This design was run with a modified .lib file in place of the original IHP SG13G2 PDK's. Gate delays, capacitances and power were changed (see the excerpt below), so these are not the results of the original IHP SG13G2. The PDK's .lef, .gds and wire RC files are unchanged.

===== src/rtl/niu_sio_rx.sv =====
// niu_sio_rx: SIU->NIU outbound receive stage. Assembles header + optional 4-beat payload
// into a single-entry valid/ready holding register. Parity checking: NIU_SIO_RX_PARITY_CHK_EN.
module niu_sio_rx (
    input  logic         iol2clk,
    input  logic         rst_l,
    input  logic         sio_niu_hdr_vld,
    input  logic         sio_niu_datareq,
    input  logic [127:0] sio_niu_data,
    input  logic [7:0]   sio_niu_parity,
    output logic         rx_pkt_vld,
    input  logic         rx_pkt_rdy,
    output logic [127:0] rx_hdr,
    output logic [511:0] rx_payload,
    output logic         rx_has_data,
    output logic [4:0]   rx_par_err,
    output logic         rx_proto_err,
    output logic         rx_ovfl,
    output logic [15:0]  rx_pkt_cnt
);
    localparam logic ST_IDLE    = 1'b0;
    localparam logic ST_PAYLOAD = 1'b1;

    logic         state;
    logic [1:0]   bcnt;
    logic [127:0] asm_hdr;
    logic [383:0] asm_payload;  // beats 0..2; beat 3 is taken straight from the bus
    logic [3:0]   asm_par;      // bit0 header, bits1..3 beats 0..2
    logic         slice_err;

    logic         cmp_done;
    logic [127:0] cmp_hdr;
    logic [511:0] cmp_payload;
    logic         cmp_has_data;
    logic [4:0]   cmp_par;
    logic         xfer;
    logic         load;

`ifdef NIU_SIO_RX_PARITY_CHK_EN
    logic [7:0] slice_bad;
    always_comb begin
        slice_bad = '0;
        for (int unsigned i = 0; i < 8; i++) begin
            slice_bad[i] = (^sio_niu_data[16*i +: 16]) != sio_niu_parity[i];
        end
    end
    assign slice_err = |slice_bad;
`else
    logic unused_parity;
    assign unused_parity = ^sio_niu_parity;
    assign slice_err     = 1'b0;
`endif

    // A header always restarts assembly, so a no-payload header completes even mid-payload.
    always_comb begin
        cmp_done     = 1'b0;
        cmp_hdr      = asm_hdr;
        cmp_payload  = '0;
        cmp_has_data = 1'b0;
        cmp_par      = '0;
        if (sio_niu_hdr_vld) begin
            if (!sio_niu_datareq) begin
                cmp_done = 1'b1;
                cmp_hdr  = sio_niu_data;
                cmp_par  = {4'b0000, slice_err};
            end
        end else if (state == ST_PAYLOAD && bcnt == 2'd3) begin
            cmp_done     = 1'b1;
            cmp_payload  = {sio_niu_data, asm_payload};
            cmp_has_data = 1'b1;
            cmp_par      = {slice_err, asm_par};
        end
    end

    assign xfer = rx_pkt_vld & rx_pkt_rdy;
    assign load = cmp_done & (~rx_pkt_vld | rx_pkt_rdy);

    always_ff @(posedge iol2clk or negedge rst_l) begin
        if (!rst_l) begin
            state        <= ST_IDLE;
            bcnt         <= '0;
            asm_hdr      <= '0;
            asm_payload  <= '0;
            asm_par      <= '0;
            rx_pkt_vld   <= 1'b0;
            rx_hdr       <= '0;
            rx_payload   <= '0;
            rx_has_data  <= 1'b0;
            rx_par_err   <= '0;
            rx_proto_err <= 1'b0;
            rx_ovfl      <= 1'b0;
            rx_pkt_cnt   <= '0;
        end else begin
            if (sio_niu_hdr_vld) begin
                rx_proto_err <= (state == ST_PAYLOAD);
                asm_hdr      <= sio_niu_data;
                asm_payload  <= '0;
                asm_par      <= {3'b000, slice_err};
                bcnt         <= '0;
                state        <= sio_niu_datareq ? ST_PAYLOAD : ST_IDLE;
            end else begin
                rx_proto_err <= 1'b0;
                if (state == ST_PAYLOAD) begin
                    case (bcnt)
                        2'd0: begin asm_payload[127:0]   <= sio_niu_data; asm_par[1] <= slice_err; end
                        2'd1: begin asm_payload[255:128] <= sio_niu_data; asm_par[2] <= slice_err; end
                        2'd2: begin asm_payload[383:256] <= sio_niu_data; asm_par[3] <= slice_err; end
                        default: state <= ST_IDLE;
                    endcase
                    bcnt <= bcnt + 2'd1;
                end
            end

            rx_ovfl <= cmp_done & rx_pkt_vld & ~rx_pkt_rdy;

            if (load) begin
                rx_pkt_vld  <= 1'b1;
                rx_hdr      <= cmp_hdr;
                rx_payload  <= cmp_payload;
                rx_has_data <= cmp_has_data;
                rx_par_err  <= cmp_par;
            end else if (xfer) begin
                rx_pkt_vld <= 1'b0;
            end

            if (xfer) begin
                rx_pkt_cnt <= rx_pkt_cnt + 16'd1;
            end
        end
    end
endmodule


===== config.mk =====
export PLATFORM = ihp-sg13g2
export DESIGN_NAME = niu_sio_rx
export DESIGN_NICKNAME = d
export VERILOG_FILES = /design/src/rtl/niu_sio_rx.sv
export SDC_FILE = /design/constraint.sdc
export NUM_CORES = 2
export LEC_CHECK = 0
export BUFFER_PORTS_ARGS = -buffer_cell sg13g2_buf_2
export CORE_MARGIN = 22
export CORE_UTILIZATION = 47
export CTS_BUF_LIST = sg13g2_buf_4 sg13g2_buf_8 sg13g2_buf_16
export DETAILED_ROUTE_END_ITERATION = 10
export GPL_ROUTABILITY_DRIVEN = 0
export LIB_FILES = /design/modified/sg13g2_stdcell_typ_1p20V_25C.lib
export PLACE_DENSITY = 0.8
export SLEW_MARGIN = 20
export SYNTH_ARGS = -nofsm -noshare
export SYNTH_HDL_FRONTEND = slang
export SYNTH_SLANG_ARGS = --single-unit

===== constraint.sdc =====
create_clock -name iol2clk -period 1.1 [get_ports iol2clk]
set_input_delay 0.22 -clock iol2clk [delete_from_list [all_inputs] [get_ports iol2clk]]
set_output_delay 0.22 -clock iol2clk [all_outputs]
set_load 0.005 [all_outputs]

===== ihp-sg13g2_excerpts/config.mk =====
# Excerpt of ihp-sg13g2/config.mk
# The design's config.mk overrides what is set with ?=.
export DONT_USE_CELLS += \
sg13g2_lgcp_1 \
sg13g2_sighold \
sg13g2_slgcp_1 \
sg13g2_dfrbp_2
export IO_PLACER_V ?= Metal2
export IO_PLACER_H ?= Metal3
export MIN_ROUTING_LAYER    ?= Metal2
export MAX_ROUTING_LAYER    ?= Metal5

===== ihp-sg13g2_excerpts/tech.lef =====
# Excerpt of ihp-sg13g2/lef/sg13g2_tech.lef
LAYER Metal1
  TYPE ROUTING ;
  DIRECTION HORIZONTAL ;
  PITCH 0.42 ;
  WIDTH 0.16 ;
END Metal1
LAYER Metal2
  TYPE ROUTING ;
  DIRECTION VERTICAL ;
  PITCH 0.48 ;
  WIDTH 0.20 ;
END Metal2
LAYER Metal3
  TYPE ROUTING ;
  DIRECTION HORIZONTAL ;
  PITCH 0.42 ;
  WIDTH 0.20 ;
END Metal3
LAYER Metal4
  TYPE ROUTING ;
  DIRECTION VERTICAL ;
  PITCH 0.48 ;
  WIDTH 0.20 ;
END Metal4
LAYER Metal5
  TYPE ROUTING ;
  DIRECTION HORIZONTAL ;
  PITCH 0.42 ;
  WIDTH 0.20 ;
END Metal5
# Excerpt of ihp-sg13g2/lef/sg13g2_stdcell.lef
SITE CoreSite
  CLASS CORE ;
  SIZE 0.48 BY 3.78 ;
END CoreSite

===== ihp-sg13g2_excerpts/setRC.tcl =====
# Excerpt of ihp-sg13g2/setRC.tcl
# kohm/um and pF/um, for estimates until the routed wires are extracted.
set_layer_rc -layer Metal2 -resistance 2.53519E-03 -capacitance 1.69121E-04
set_layer_rc -layer Metal3 -resistance 1.54329E-03 -capacitance 1.82832E-04
set_layer_rc -layer Metal4 -resistance 6.31424E-04 -capacitance 1.66454E-04
set_layer_rc -layer Metal5 -resistance 6.84051E-04 -capacitance 8.57431E-05
set_wire_rc -signal -resistance 2.07259E-03 -capacitance 1.73072E-04
set_wire_rc -clock -resistance 2.48603E-03 -capacitance 1.44812E-04

===== ihp-sg13g2_excerpts/modified/cells.lib =====
/* modified .lib (not the original values) */
/* An excerpt, not the whole library; the values are the modified ones that the flow read. Cells:
   for some kinds of gate, the type with the most total area after synthesis. It also covers part of
   the worst setup path after layout. Some of that path's arcs have their delay table, with only the
   index points near the path's slews and loads. Where several tables fit an arc's edges, the
   slowest sets its delay; tables that set no delay on this path are left out. Further tables are
   examples, with their first few index points only. Everything else is left out. */
/* /design/modified/sg13g2_stdcell_typ_1p20V_25C.lib (modified) */
library (sg13g2_stdcell_typ_1p20V_25C) {
  delay_model : table_lookup;
  capacitive_load_unit (1,pf);
  leakage_power_unit : "1pW";
  time_unit : "1ns";
  voltage_unit : "1V";
  input_threshold_pct_fall : 50;
  input_threshold_pct_rise : 50;
  nom_voltage : 1.2;
  output_threshold_pct_fall : 50;
  output_threshold_pct_rise : 50;
  slew_lower_threshold_pct_fall : 20;
  slew_lower_threshold_pct_rise : 20;
  slew_upper_threshold_pct_fall : 80;
  slew_upper_threshold_pct_rise : 80;
  power_lut_template (POWER_7x7ds1) {
    variable_1 : input_transition_time;
    variable_2 : total_output_net_capacitance;
  }
  lu_table_template (TIMING_DELAY_7x7ds1) {
    variable_1 : input_net_transition;
    variable_2 : total_output_net_capacitance;
  }
  power_lut_template (passive_POWER_7x1ds1) {
    variable_1 : input_transition_time;
  }
  cell (sg13g2_a21oi_1) {
    area : 9.072;
    cell_leakage_power : 263.297;
    pin (Y) {
      direction : "output";
      function : "!((A1*A2)+B1)";
      timing () {
        related_pin : "A1";
        timing_sense : negative_unate;
        timing_type : combinational;
        cell_rise (TIMING_DELAY_7x7ds1) {
          index_1 ("0.0186, 0.0966");
          index_2 ("0.001, 0.0234, 0.039");
          values ( \
            "0.0516012, 0.196573, 0.29561", \
            "0.0799126, 0.232278, 0.331781" \
          );
        }
      }
    }
    pin (A1) {
      direction : "input";
      capacitance : 0.00364684;
      rise_capacitance : 0.00361296;
      fall_capacitance : 0.00368072;
    }
    pin (A2) {
      direction : "input";
      capacitance : 0.00368988;
      rise_capacitance : 0.00374594;
      fall_capacitance : 0.00363382;
    }
    pin (B1) {
      direction : "input";
      capacitance : 0.00348273;
      rise_capacitance : 0.00356805;
      fall_capacitance : 0.00339743;
    }
  }
  cell (sg13g2_and2_1) {
    area : 9.072;
    cell_leakage_power : 218.8;
    pin (X) {
      direction : "output";
      function : "(A*B)";
      timing () {
        related_pin : "A";
        timing_sense : positive_unate;
        timing_type : combinational;
        cell_rise (TIMING_DELAY_7x7ds1) {
          index_1 ("0.0186, 0.0966, 0.174");
          index_2 ("0.001, 0.0234, 0.039");
          values ( \
            "0.0623196, 0.126977, 0.168058", \
            "0.092578, 0.15815, 0.19916", \
            "0.112434, 0.178783, 0.220005" \
          );
        }
      }
    }
    pin (A) {
      direction : "input";
      capacitance : 0.00274596;
      rise_capacitance : 0.00274792;
      fall_capacitance : 0.002744;
    }
    pin (B) {
      direction : "input";
      capacitance : 0.00273901;
      rise_capacitance : 0.00279666;
      fall_capacitance : 0.00268136;
    }
  }
  cell (sg13g2_buf_1) {
    area : 7.2576;
    cell_leakage_power : 174.301;
    pin (X) {
      direction : "output";
      function : "A";
      timing () {
        related_pin : "A";
        timing_sense : positive_unate;
        timing_type : combinational;
        cell_rise (TIMING_DELAY_7x7ds1) {
          index_1 ("0.0186, 0.0966, 0.174");
          index_2 ("0.001, 0.0234");
          values ( \
            "0.0511919, 0.118774", \
            "0.0854635, 0.153705", \
            "0.106902, 0.175902" \
          );
        }
      }
    }
    pin (A) {
      direction : "input";
      capacitance : 0.00242183;
      rise_capacitance : 0.00245322;
      fall_capacitance : 0.00239043;
    }
  }
  cell (sg13g2_buf_2) {
    area : 9.072;
    pin (X) {
      direction : "output";
      function : "A";
      timing () {
        related_pin : "A";
        timing_sense : positive_unate;
        timing_type : combinational;
        cell_rise (TIMING_DELAY_7x7ds1) {
          index_1 ("0.0186, 0.0966, 0.174");
          index_2 ("0.001, 0.0468");
          values ( \
            "0.0577503, 0.129988", \
            "0.0963137, 0.169665", \
            "0.121265, 0.196142" \
          );
        }
      }
    }
    pin (A) {
      direction : "input";
      capacitance : 0.00280261;
      rise_capacitance : 0.00284941;
      fall_capacitance : 0.00275581;
    }
  }
  cell (sg13g2_dfrbpq_1) {
    area : 48.9888;
    cell_leakage_power : 566.673;
    pin (Q) {
      direction : "output";
      function : "IQ";
      timing () {
        related_pin : "CLK";
        timing_sense : non_unate;
        timing_type : rising_edge;
        cell_rise (TIMING_DELAY_7x7ds1) {
          index_1 ("0.0186, 0.0966");
          index_2 ("0.001, 0.0234");
          values ( \
            "0.151623, 0.214909", \
            "0.188067, 0.251911" \
          );
        }
      }
    }
    pin (CLK) {
      direction : "input";
      capacitance : 0.00238192;
      rise_capacitance : 0.00255364;
      fall_capacitance : 0.00218159;
      internal_power () {
        rise_power (passive_POWER_7x1ds1) {
          index_1 ("0.0186, 0.0966, 0.174");
          values ( \
            "0.00751182, 0.00724914, 0.00726709" \
          );
        }
      }
    }
    pin (D) {
      direction : "input";
      capacitance : 0.00122087;
      rise_capacitance : 0.0012122;
      fall_capacitance : 0.00122956;
    }
    pin (RESET_B) {
      direction : "input";
      capacitance : 0.00437453;
      rise_capacitance : 0.00438307;
      fall_capacitance : 0.00436741;
    }
    ff (IQ,IQN) {
      clear : "RESET_B'";
      clocked_on : "CLK";
      next_state : "D";
    }
  }
  cell (sg13g2_inv_1) {
    area : 5.4432;
    cell_leakage_power : 91.9847;
    pin (Y) {
      direction : "output";
      function : "!(A)";
      timing () {
        related_pin : "A";
        timing_sense : negative_unate;
        timing_type : combinational;
        cell_rise (TIMING_DELAY_7x7ds1) {
          index_1 ("0.0186, 0.0966, 0.174");
          index_2 ("0.001, 0.0234, 0.039");
          values ( \
            "0.0168631, 0.0696155, 0.105072", \
            "0.0326634, 0.104451, 0.14132", \
            "0.0405566, 0.132045, 0.173214" \
          );
        }
      }
    }
    pin (A) {
      direction : "input";
      capacitance : 0.0025807;
      rise_capacitance : 0.00262728;
      fall_capacitance : 0.00253414;
    }
  }
  cell (sg13g2_mux2_1) {
    area : 18.144;
    cell_leakage_power : 337.484;
    pin (X) {
      direction : "output";
      function : "(!S*A0)+(S*A1)";
      timing () {
        related_pin : "A0";
        timing_sense : positive_unate;
        timing_type : combinational;
        cell_rise (TIMING_DELAY_7x7ds1) {
          index_1 ("0.0186, 0.0966, 0.174");
          index_2 ("0.001, 0.0234, 0.039");
          values ( \
            "0.0769849, 0.1458, 0.189055", \
            "0.111591, 0.18073, 0.22408", \
            "0.13514, 0.20515, 0.248638" \
          );
        }
      }
      internal_power () {
        related_pin : "S";
        rise_power (POWER_7x7ds1) {
          index_1 ("0.0186, 0.0966");
          index_2 ("0.001, 0.0234");
          values ( \
            "0.00835063, 0.00870078", \
            "0.0082666, 0.00859899" \
          );
        }
      }
    }
    pin (A0) {
      direction : "input";
      capacitance : 0.00244688;
      rise_capacitance : 0.00248425;
      fall_capacitance : 0.00240951;
    }
    pin (A1) {
      direction : "input";
      capacitance : 0.00253846;
      rise_capacitance : 0.00257567;
      fall_capacitance : 0.00250124;
    }
    pin (S) {
      direction : "input";
      capacitance : 0.00444427;
      rise_capacitance : 0.004485;
      fall_capacitance : 0.00440355;
    }
  }
  cell (sg13g2_nand2_1) {
    area : 7.2576;
    cell_leakage_power : 97.4947;
    pin (Y) {
      direction : "output";
      function : "!(A*B)";
      internal_power () {
        related_pin : "B";
        rise_power (POWER_7x7ds1) {
          index_1 ("0.0186, 0.0966");
          index_2 ("0.001, 0.0234, 0.039");
          values ( \
            "0.00132352, 0.00142363, 0.00140688", \
            "0.00122002, 0.00133127, 0.00133479" \
          );
        }
      }
    }
    pin (A) {
      direction : "input";
      capacitance : 0.0024819;
      rise_capacitance : 0.00251777;
      fall_capacitance : 0.00244603;
    }
    pin (B) {
      direction : "input";
      capacitance : 0.00256118;
      rise_capacitance : 0.00266259;
      fall_capacitance : 0.00245977;
    }
  }
  cell (sg13g2_nand4_1) {
    area : 10.8864;
    pin (Y) {
      direction : "output";
      function : "!(A*B*C*D)";
      timing () {
        related_pin : "A";
        timing_sense : negative_unate;
        timing_type : combinational;
        cell_fall (TIMING_DELAY_7x7ds1) {
          index_1 ("0.0186, 0.0966");
          index_2 ("0.001, 0.0234");
          values ( \
            "0.0645707, 0.266917", \
            "0.0941107, 0.304536" \
          );
        }
      }
    }
    pin (A) {
      direction : "input";
      capacitance : 0.00246909;
      rise_capacitance : 0.00249612;
      fall_capacitance : 0.00244204;
    }
    pin (B) {
      direction : "input";
      capacitance : 0.00258889;
      rise_capacitance : 0.002672;
      fall_capacitance : 0.00250577;
    }
    pin (C) {
      direction : "input";
      capacitance : 0.002605;
      rise_capacitance : 0.00269904;
      fall_capacitance : 0.00251096;
    }
    pin (D) {
      direction : "input";
      capacitance : 0.00257943;
      rise_capacitance : 0.00268429;
      fall_capacitance : 0.00247458;
    }
  }
  cell (sg13g2_nor4_2) {
    area : 21.7728;
    cell_leakage_power : 353.177;
    pin (Y) {
      direction : "output";
      function : "!(A+B+C+D)";
      timing () {
        related_pin : "A";
        timing_sense : negative_unate;
        timing_type : combinational;
        cell_rise (TIMING_DELAY_7x7ds1) {
          index_1 ("0.0186, 0.0966, 0.174");
          index_2 ("0.001, 0.0468, 0.078");
          values ( \
            "0.113428, 0.393836, 0.581904", \
            "0.139393, 0.420362, 0.609105", \
            "0.15638, 0.440287, 0.629244" \
          );
        }
      }
    }
    pin (A) {
      direction : "input";
      capacitance : 0.00535576;
      rise_capacitance : 0.00529389;
      fall_capacitance : 0.00541762;
    }
    pin (B) {
      direction : "input";
      capacitance : 0.00531696;
      rise_capacitance : 0.00530082;
      fall_capacitance : 0.00533309;
    }
    pin (C) {
      direction : "input";
      capacitance : 0.00527502;
      rise_capacitance : 0.00530114;
      fall_capacitance : 0.00524889;
    }
    pin (D) {
      direction : "input";
      capacitance : 0.00514659;
      rise_capacitance : 0.00531837;
      fall_capacitance : 0.00497481;
    }
  }
  cell (sg13g2_o21ai_1) {
    area : 9.072;
    cell_leakage_power : 138.038;
    pin (Y) {
      direction : "output";
      function : "!((A1+A2)*B1)";
      timing () {
        related_pin : "A1";
        timing_sense : negative_unate;
        timing_type : combinational;
        cell_rise (TIMING_DELAY_7x7ds1) {
          index_1 ("0.0186, 0.0966, 0.174");
          index_2 ("0.001, 0.0234, 0.039");
          values ( \
            "0.046789, 0.156539, 0.231689", \
            "0.0667438, 0.179222, 0.25457", \
            "0.0797188, 0.198635, 0.274259" \
          );
        }
      }
    }
    pin (A1) {
      direction : "input";
      capacitance : 0.00306811;
      rise_capacitance : 0.0031524;
      fall_capacitance : 0.00298382;
    }
    pin (A2) {
      direction : "input";
      capacitance : 0.00303995;
      rise_capacitance : 0.00321006;
      fall_capacitance : 0.00286983;
    }
    pin (B1) {
      direction : "input";
      capacitance : 0.00292076;
      rise_capacitance : 0.00300265;
      fall_capacitance : 0.00283887;
    }
  }
  cell (sg13g2_or2_1) {
    area : 9.072;
    cell_leakage_power : 221.747;
    pin (X) {
      direction : "output";
      function : "(A+B)";
      timing () {
        related_pin : "A";
        timing_sense : positive_unate;
        timing_type : combinational;
        cell_rise (TIMING_DELAY_7x7ds1) {
          index_1 ("0.0186, 0.0966");
          index_2 ("0.001, 0.0234");
          values ( \
            "0.0569304, 0.123564", \
            "0.0944657, 0.161628" \
          );
        }
      }
    }
    pin (A) {
      direction : "input";
      capacitance : 0.00283906;
      rise_capacitance : 0.00282819;
      fall_capacitance : 0.00284992;
    }
    pin (B) {
      direction : "input";
      capacitance : 0.00264169;
      rise_capacitance : 0.0027013;
      fall_capacitance : 0.00258206;
    }
  }
  cell (sg13g2_tielo) {
    area : 7.2576;
    cell_leakage_power : 96.0277;
    pin (L_LO) {
      direction : "output";
      function : "0";
    }
  }
  cell (sg13g2_xnor2_1) {
    area : 14.5152;
    cell_leakage_power : 372.005;
    pin (Y) {
      direction : "output";
      function : "!(A^B)";
      timing () {
        related_pin : "B";
        timing_sense : positive_unate;
        timing_type : combinational;
        when : "A";
        cell_fall (TIMING_DELAY_7x7ds1) {
          index_1 ("0.0966, 0.174, 0.3294");
          index_2 ("0.001, 0.0234");
          values ( \
            "0.101879, 0.193669", \
            "0.122253, 0.215177", \
            "0.151464, 0.246974" \
          );
        }
      }
    }
    pin (A) {
      direction : "input";
      capacitance : 0.00668993;
      rise_capacitance : 0.00672943;
      fall_capacitance : 0.00665043;
    }
    pin (B) {
      direction : "input";
      capacitance : 0.00605509;
      rise_capacitance : 0.00608044;
      fall_capacitance : 0.00602974;
    }
  }
}

Results with the modified .lib:
# Cells and area after synthesis, for the excerpt's cell types
# synth_cells_by_type
lib_cell	count	area_um2
dfrbpq_1	1175	57561.8
nand2_1	1164	8447.8
mux2_1	384	6967.3
o21ai_1	642	5824.2
inv_1	516	2808.7
a21oi_1	258	2340.6
buf_1	193	1400.7
buf_2	137	1242.9
xnor2_1	14	203.2
nor4_2	3	65.3
nand4_1	5	54.4
and2_1	3	27.2
or2_1	1	9.1
tielo	1	7.3
types not in the excerpt (14)	253	3877.3
all cells	4749	90837.9

# Worst setup path after layout, arc by arc
# Extracted parasitics: loads include the wires, and delays are computed at the effective capacitance, not at the whole load.
# layout_launch
path_kind	register to register
launch_clock_arrival_ns	0.4398
# layout_path_arcs
lib_cell	arc	edge_in_out	input_wire_delay_ns	in_slew_ns	load_pF	cell_delay_ns
dfrbpq_1	CLK->Q	rise->rise	0.0000	0.0235	0.0095	0.1779
buf_1	A->X	rise->rise	0.0001	0.0467	0.0075	0.0833
buf_2	A->X	rise->rise	0.0001	0.0414	0.0102	0.0835
nand4_1	A->Y	rise->fall	0.0001	0.0334	0.0064	0.1192
buf_2	A->X	fall->fall	0.0001	0.1193	0.0226	0.1380
buf_8	A->X	fall->fall	0.0004	0.0501	0.0309	0.0912
nor4_2	A->Y	fall->rise	0.0007	0.0282	0.0238	0.2558
nand3_1	B->Y	rise->fall	0.0008	0.2714	0.0096	0.2018
xnor2_1	B->Y	fall->fall	0.0001	0.1441	0.0048	0.1302
# layout_capture
arrival_ns	1.7232
required_ns	1.4211
path_slack_ns	-0.3021

Results with the modified .lib:
==> key figures <==
Global routing
  – Largest net degree at the start of global routing: 17
  – Initial antenna violation count: 0
  – GRT overflow: 0
  – Total Routing Usage GR: 13.3%
  – Vias in the first global route: 41200
  – First-pass GRT wire length: 357 mm

Drt
  – Post-route ant nets: 0
  – DRT Pass-1 Iters: 5
  – WL Metal2: 134 mm
  – Final WL: 268 mm
  – Routed wl Metal3: 110 mm
  – DRT iter0 DRCs: 4110
  – DRC violation count after routing: 0
  – Via density: 6.85
  – Post-DR wirelength/cell: 41.9 µm
  – Metal4 WL: 22.5 mm
  – Via count: 43700

Layout
  – Ant. Diodes: 0
  – P&R area growth vs syn: 34.3%
  – # nets final: 6508
  – Post-route cell area: 0.122 mm²
  – Post-layout util: 63.4%
  – Fillcell total: 7910
  – Fraction of layout cells with a size suffix above 1: 29.0%

Power
  – Pleak: 9130 nW
  – P per Cell Area: 689 mW/mm²
  – P_int: 0.0648 W
  – Part of the power in registers: 51.0%
  – Worst ir drop on vdd: 19400 µV
  – Clock power share: 39.7%
  – Switching Fraction: 22.9%
  – Logic pwr share: 9.3%
  – Switch Pwr: 0.0193 W

Clock network
  – CTS Sinks: 1175
  – CTS tree: done
  – Clk slew on worst S/H paths: 0.02 ns
  – Root Buffer: buf_16
  – Clock Path Buffers: 4
  – CTS Buf Count: 196
  – Worst skew pair latency: 0.44 ns
  – H-tree levels: 5

Yosys
  – Netlist cell types: 28
  – Top FF cell, synth: dfrbpq_1
  – Seq cells post-synth: 1175
  – Seq/Total Area, Yosys: 63.4%
  – Synth Cell Area: 0.0908 mm²
  – Avg Cell Area, Syn: 19.1 µm²
  – Number of synthesis warnings: 1
  – Cells after Synth: 4749

Floorplanning
  – Die Y: 484 µm
  – Core area: 0.193 mm²
  – Initial Util: 47.2%
  – Die ar.: 0.234 mm²
  – I/O pins: 806
  – Die Span X: 484 µm
  – Tapcells: 0
  – Num rows: 116

Setup path
  – Worst EP required: 1.42 ns
  – Worst-path maximum fanout: 2
  – Type of origin of the critical path: register
  – Setup crit end kind: register
  – Arr. time, crit path: 1.72 ns
  – R2R Setup Slk: -0.30 ns
  – Crit path kind: reg -> reg

STA
  – Hold Violations, Final: 0
  – Tightest Pin Transition: 0.287 ns
  – Final period util: 127%
  – Fin Setup TNS: -69.49 ns
  – Setup slack after layout: -0.302 ns
  – F_max: 713 MHz
  – Relative slew slack: 88.5%
  – Post-route minimum period: 1.40 ns
  – Clock Skew: 0.0136 ns
  – RSZ-0062 raised after global routing: yes
  – Pins over their fanout limit: 1
  – Slew Limit Fails: 0
  – Final setup fails: 837

Place
  – IO Port Bufs: 792
  – Pre-CTS setup slack: -0.490 ns
  – Dpl cell area: 0.104 mm²
  – HPWL Detailed: 174 mm

Run status
  – Failing checks: max-fanout violations, negative setup slack
  – Status: complete, but fails checks

Worst hold path
  – Min-delay worst type: in -> reg

Run
  – Max Cap Viol: 0
-- final cells by class --
type	instances	area (µm²)	area share, %
clock inverters	1	5.44	0.00446
repair buffers	1848	25900	21.2
tie cells	5	36.3	0.0297
multi-input cells	2625	26200	21.5
flip-flops and latches	1175	57600	47.2
inverters	516	2810	2.30
clock buffers	209	9480	7.77
-- synthesized netlist by cell type (all sizes together), types with 3 or more instances --
library cell	number	share of area [%]
dfrbpq	1175	63
nand2	1165	9.3
o21ai	642	6.4
inv	516	3.1
buf	432	5.6
mux2	384	7.7
a21oi	258	2.6
nand2b	129	1.3
xnor2	14	0.22
nand3	5	0.050
nand4	5	0.060
nor2	5	0.044
nor2b	4	0.040
and2	3	0.030
nor4	3	0.072
xor2	3	0.048
-- critical path, cell delays in order (launching register included) --
cell	delay, ns
dfrbpq_1	0.18
buf_1	0.08
buf_2	0.08
nand4_1	0.12
buf_2	0.14
buf_8	0.09
nor4_2	0.26
nand3_1	0.20
xnor2_1	0.13
-- per-stage QoR --
step                      power, W  instances  hold slack [ns]
after global placement      0.0491       5933            0.250
after detailed placement    0.0493       5948            0.252
after global routing        0.0859       6379           0.0272
after floorplan             0.0455       4753            0.244
after CTS                   0.0824       6326          -0.0641
final                       0.0841       6379            0.125
-- metal layers --
layer	vias up	part of all wire, %	track usage, %
Metal1	19300	-	-
Metal4	111	8.4	1.04
Metal3	2809	41	20.4
Metal5	-	0.54	0.0129
Metal2	21500	50	33.0
-- sequential cells by signal, summed over array words and instances (netlist names), 2 cells and up --
signal       count
asm_hdr        128
asm_payload    384
bcnt             2
rx_hdr         128
rx_payload     512
rx_pkt_cnt      16
-- cells in the final DEF (no fill, tap or decap), drive strengths merged --
cell / Yosys / routed
inv: 516 / 517
xor2: 3 / 3
nand3: 5 / 5
mux2: 384 / 384
buf: 432 / 1926
xnor2: 14 / 14
and4: 1 / 1
or2: 1 / 1
dlygate4sd3: 0 / 131
nor2: 5 / 5
a22oi: 1 / 1
nand2: 1165 / 1165
a21oi: 258 / 258
a21o: 1 / 1
and2: 3 / 3
nand4: 5 / 5
dfrbpq: 1175 / 1175
nor4: 3 / 3
tielo: 1 / 5
o21ai: 642 / 642
nand2b: 129 / 129
nor3: 1 / 1
nor2b: 4 / 4
-- worst paths after layout --
kind	startpoint	end	cells past startpoint
max	rx_pkt_vld	rx_pkt_cnt[11]	8
min	rx_pkt_rdy	rx_pkt_cnt[0]	4
max reg2reg	rx_pkt_vld	rx_pkt_cnt[11]	8
min reg2reg	asm_payload[283]	rx_payload[283]	2
max in group asynchronous	rst_l	rx_payload[287]	6
min in group asynchronous	rst_l	rx_payload[377]	3
-- kinds of logic after synthesis --
group	synth area share [%]
simple gates	10.9
flops	63.4
buf+inv	8.74
compound gates	9.01
mux	7.67
xor+xnor	0.272
other cells	0.00799
-- power groups by stage --
stage / Clock (W) / Combinational, W / Sequential [W]
2_1_floorplan: 0 / 0.00296 / 0.0425
3_3_place_gp: 0 / 0.00616 / 0.0429
3_5_place_dp: 0 / 0.00640 / 0.0429
4_1_cts: 0.0326 / 0.00703 / 0.0427
5_1_grt: 0.0346 / 0.00832 / 0.0430
6_report: 0.0334 / 0.00783 / 0.0429
-- timing repair --
item,CTS,global route
setup buffers,41,61
endpoints found under the hold margin,608,5
setup endpoints to repair,1040,1313
hold buffers,129,2
pin swaps,20,49
resized for setup,353,305
gates cloned,0,0
Note: power is estimated with default switching activity, not from simulation.
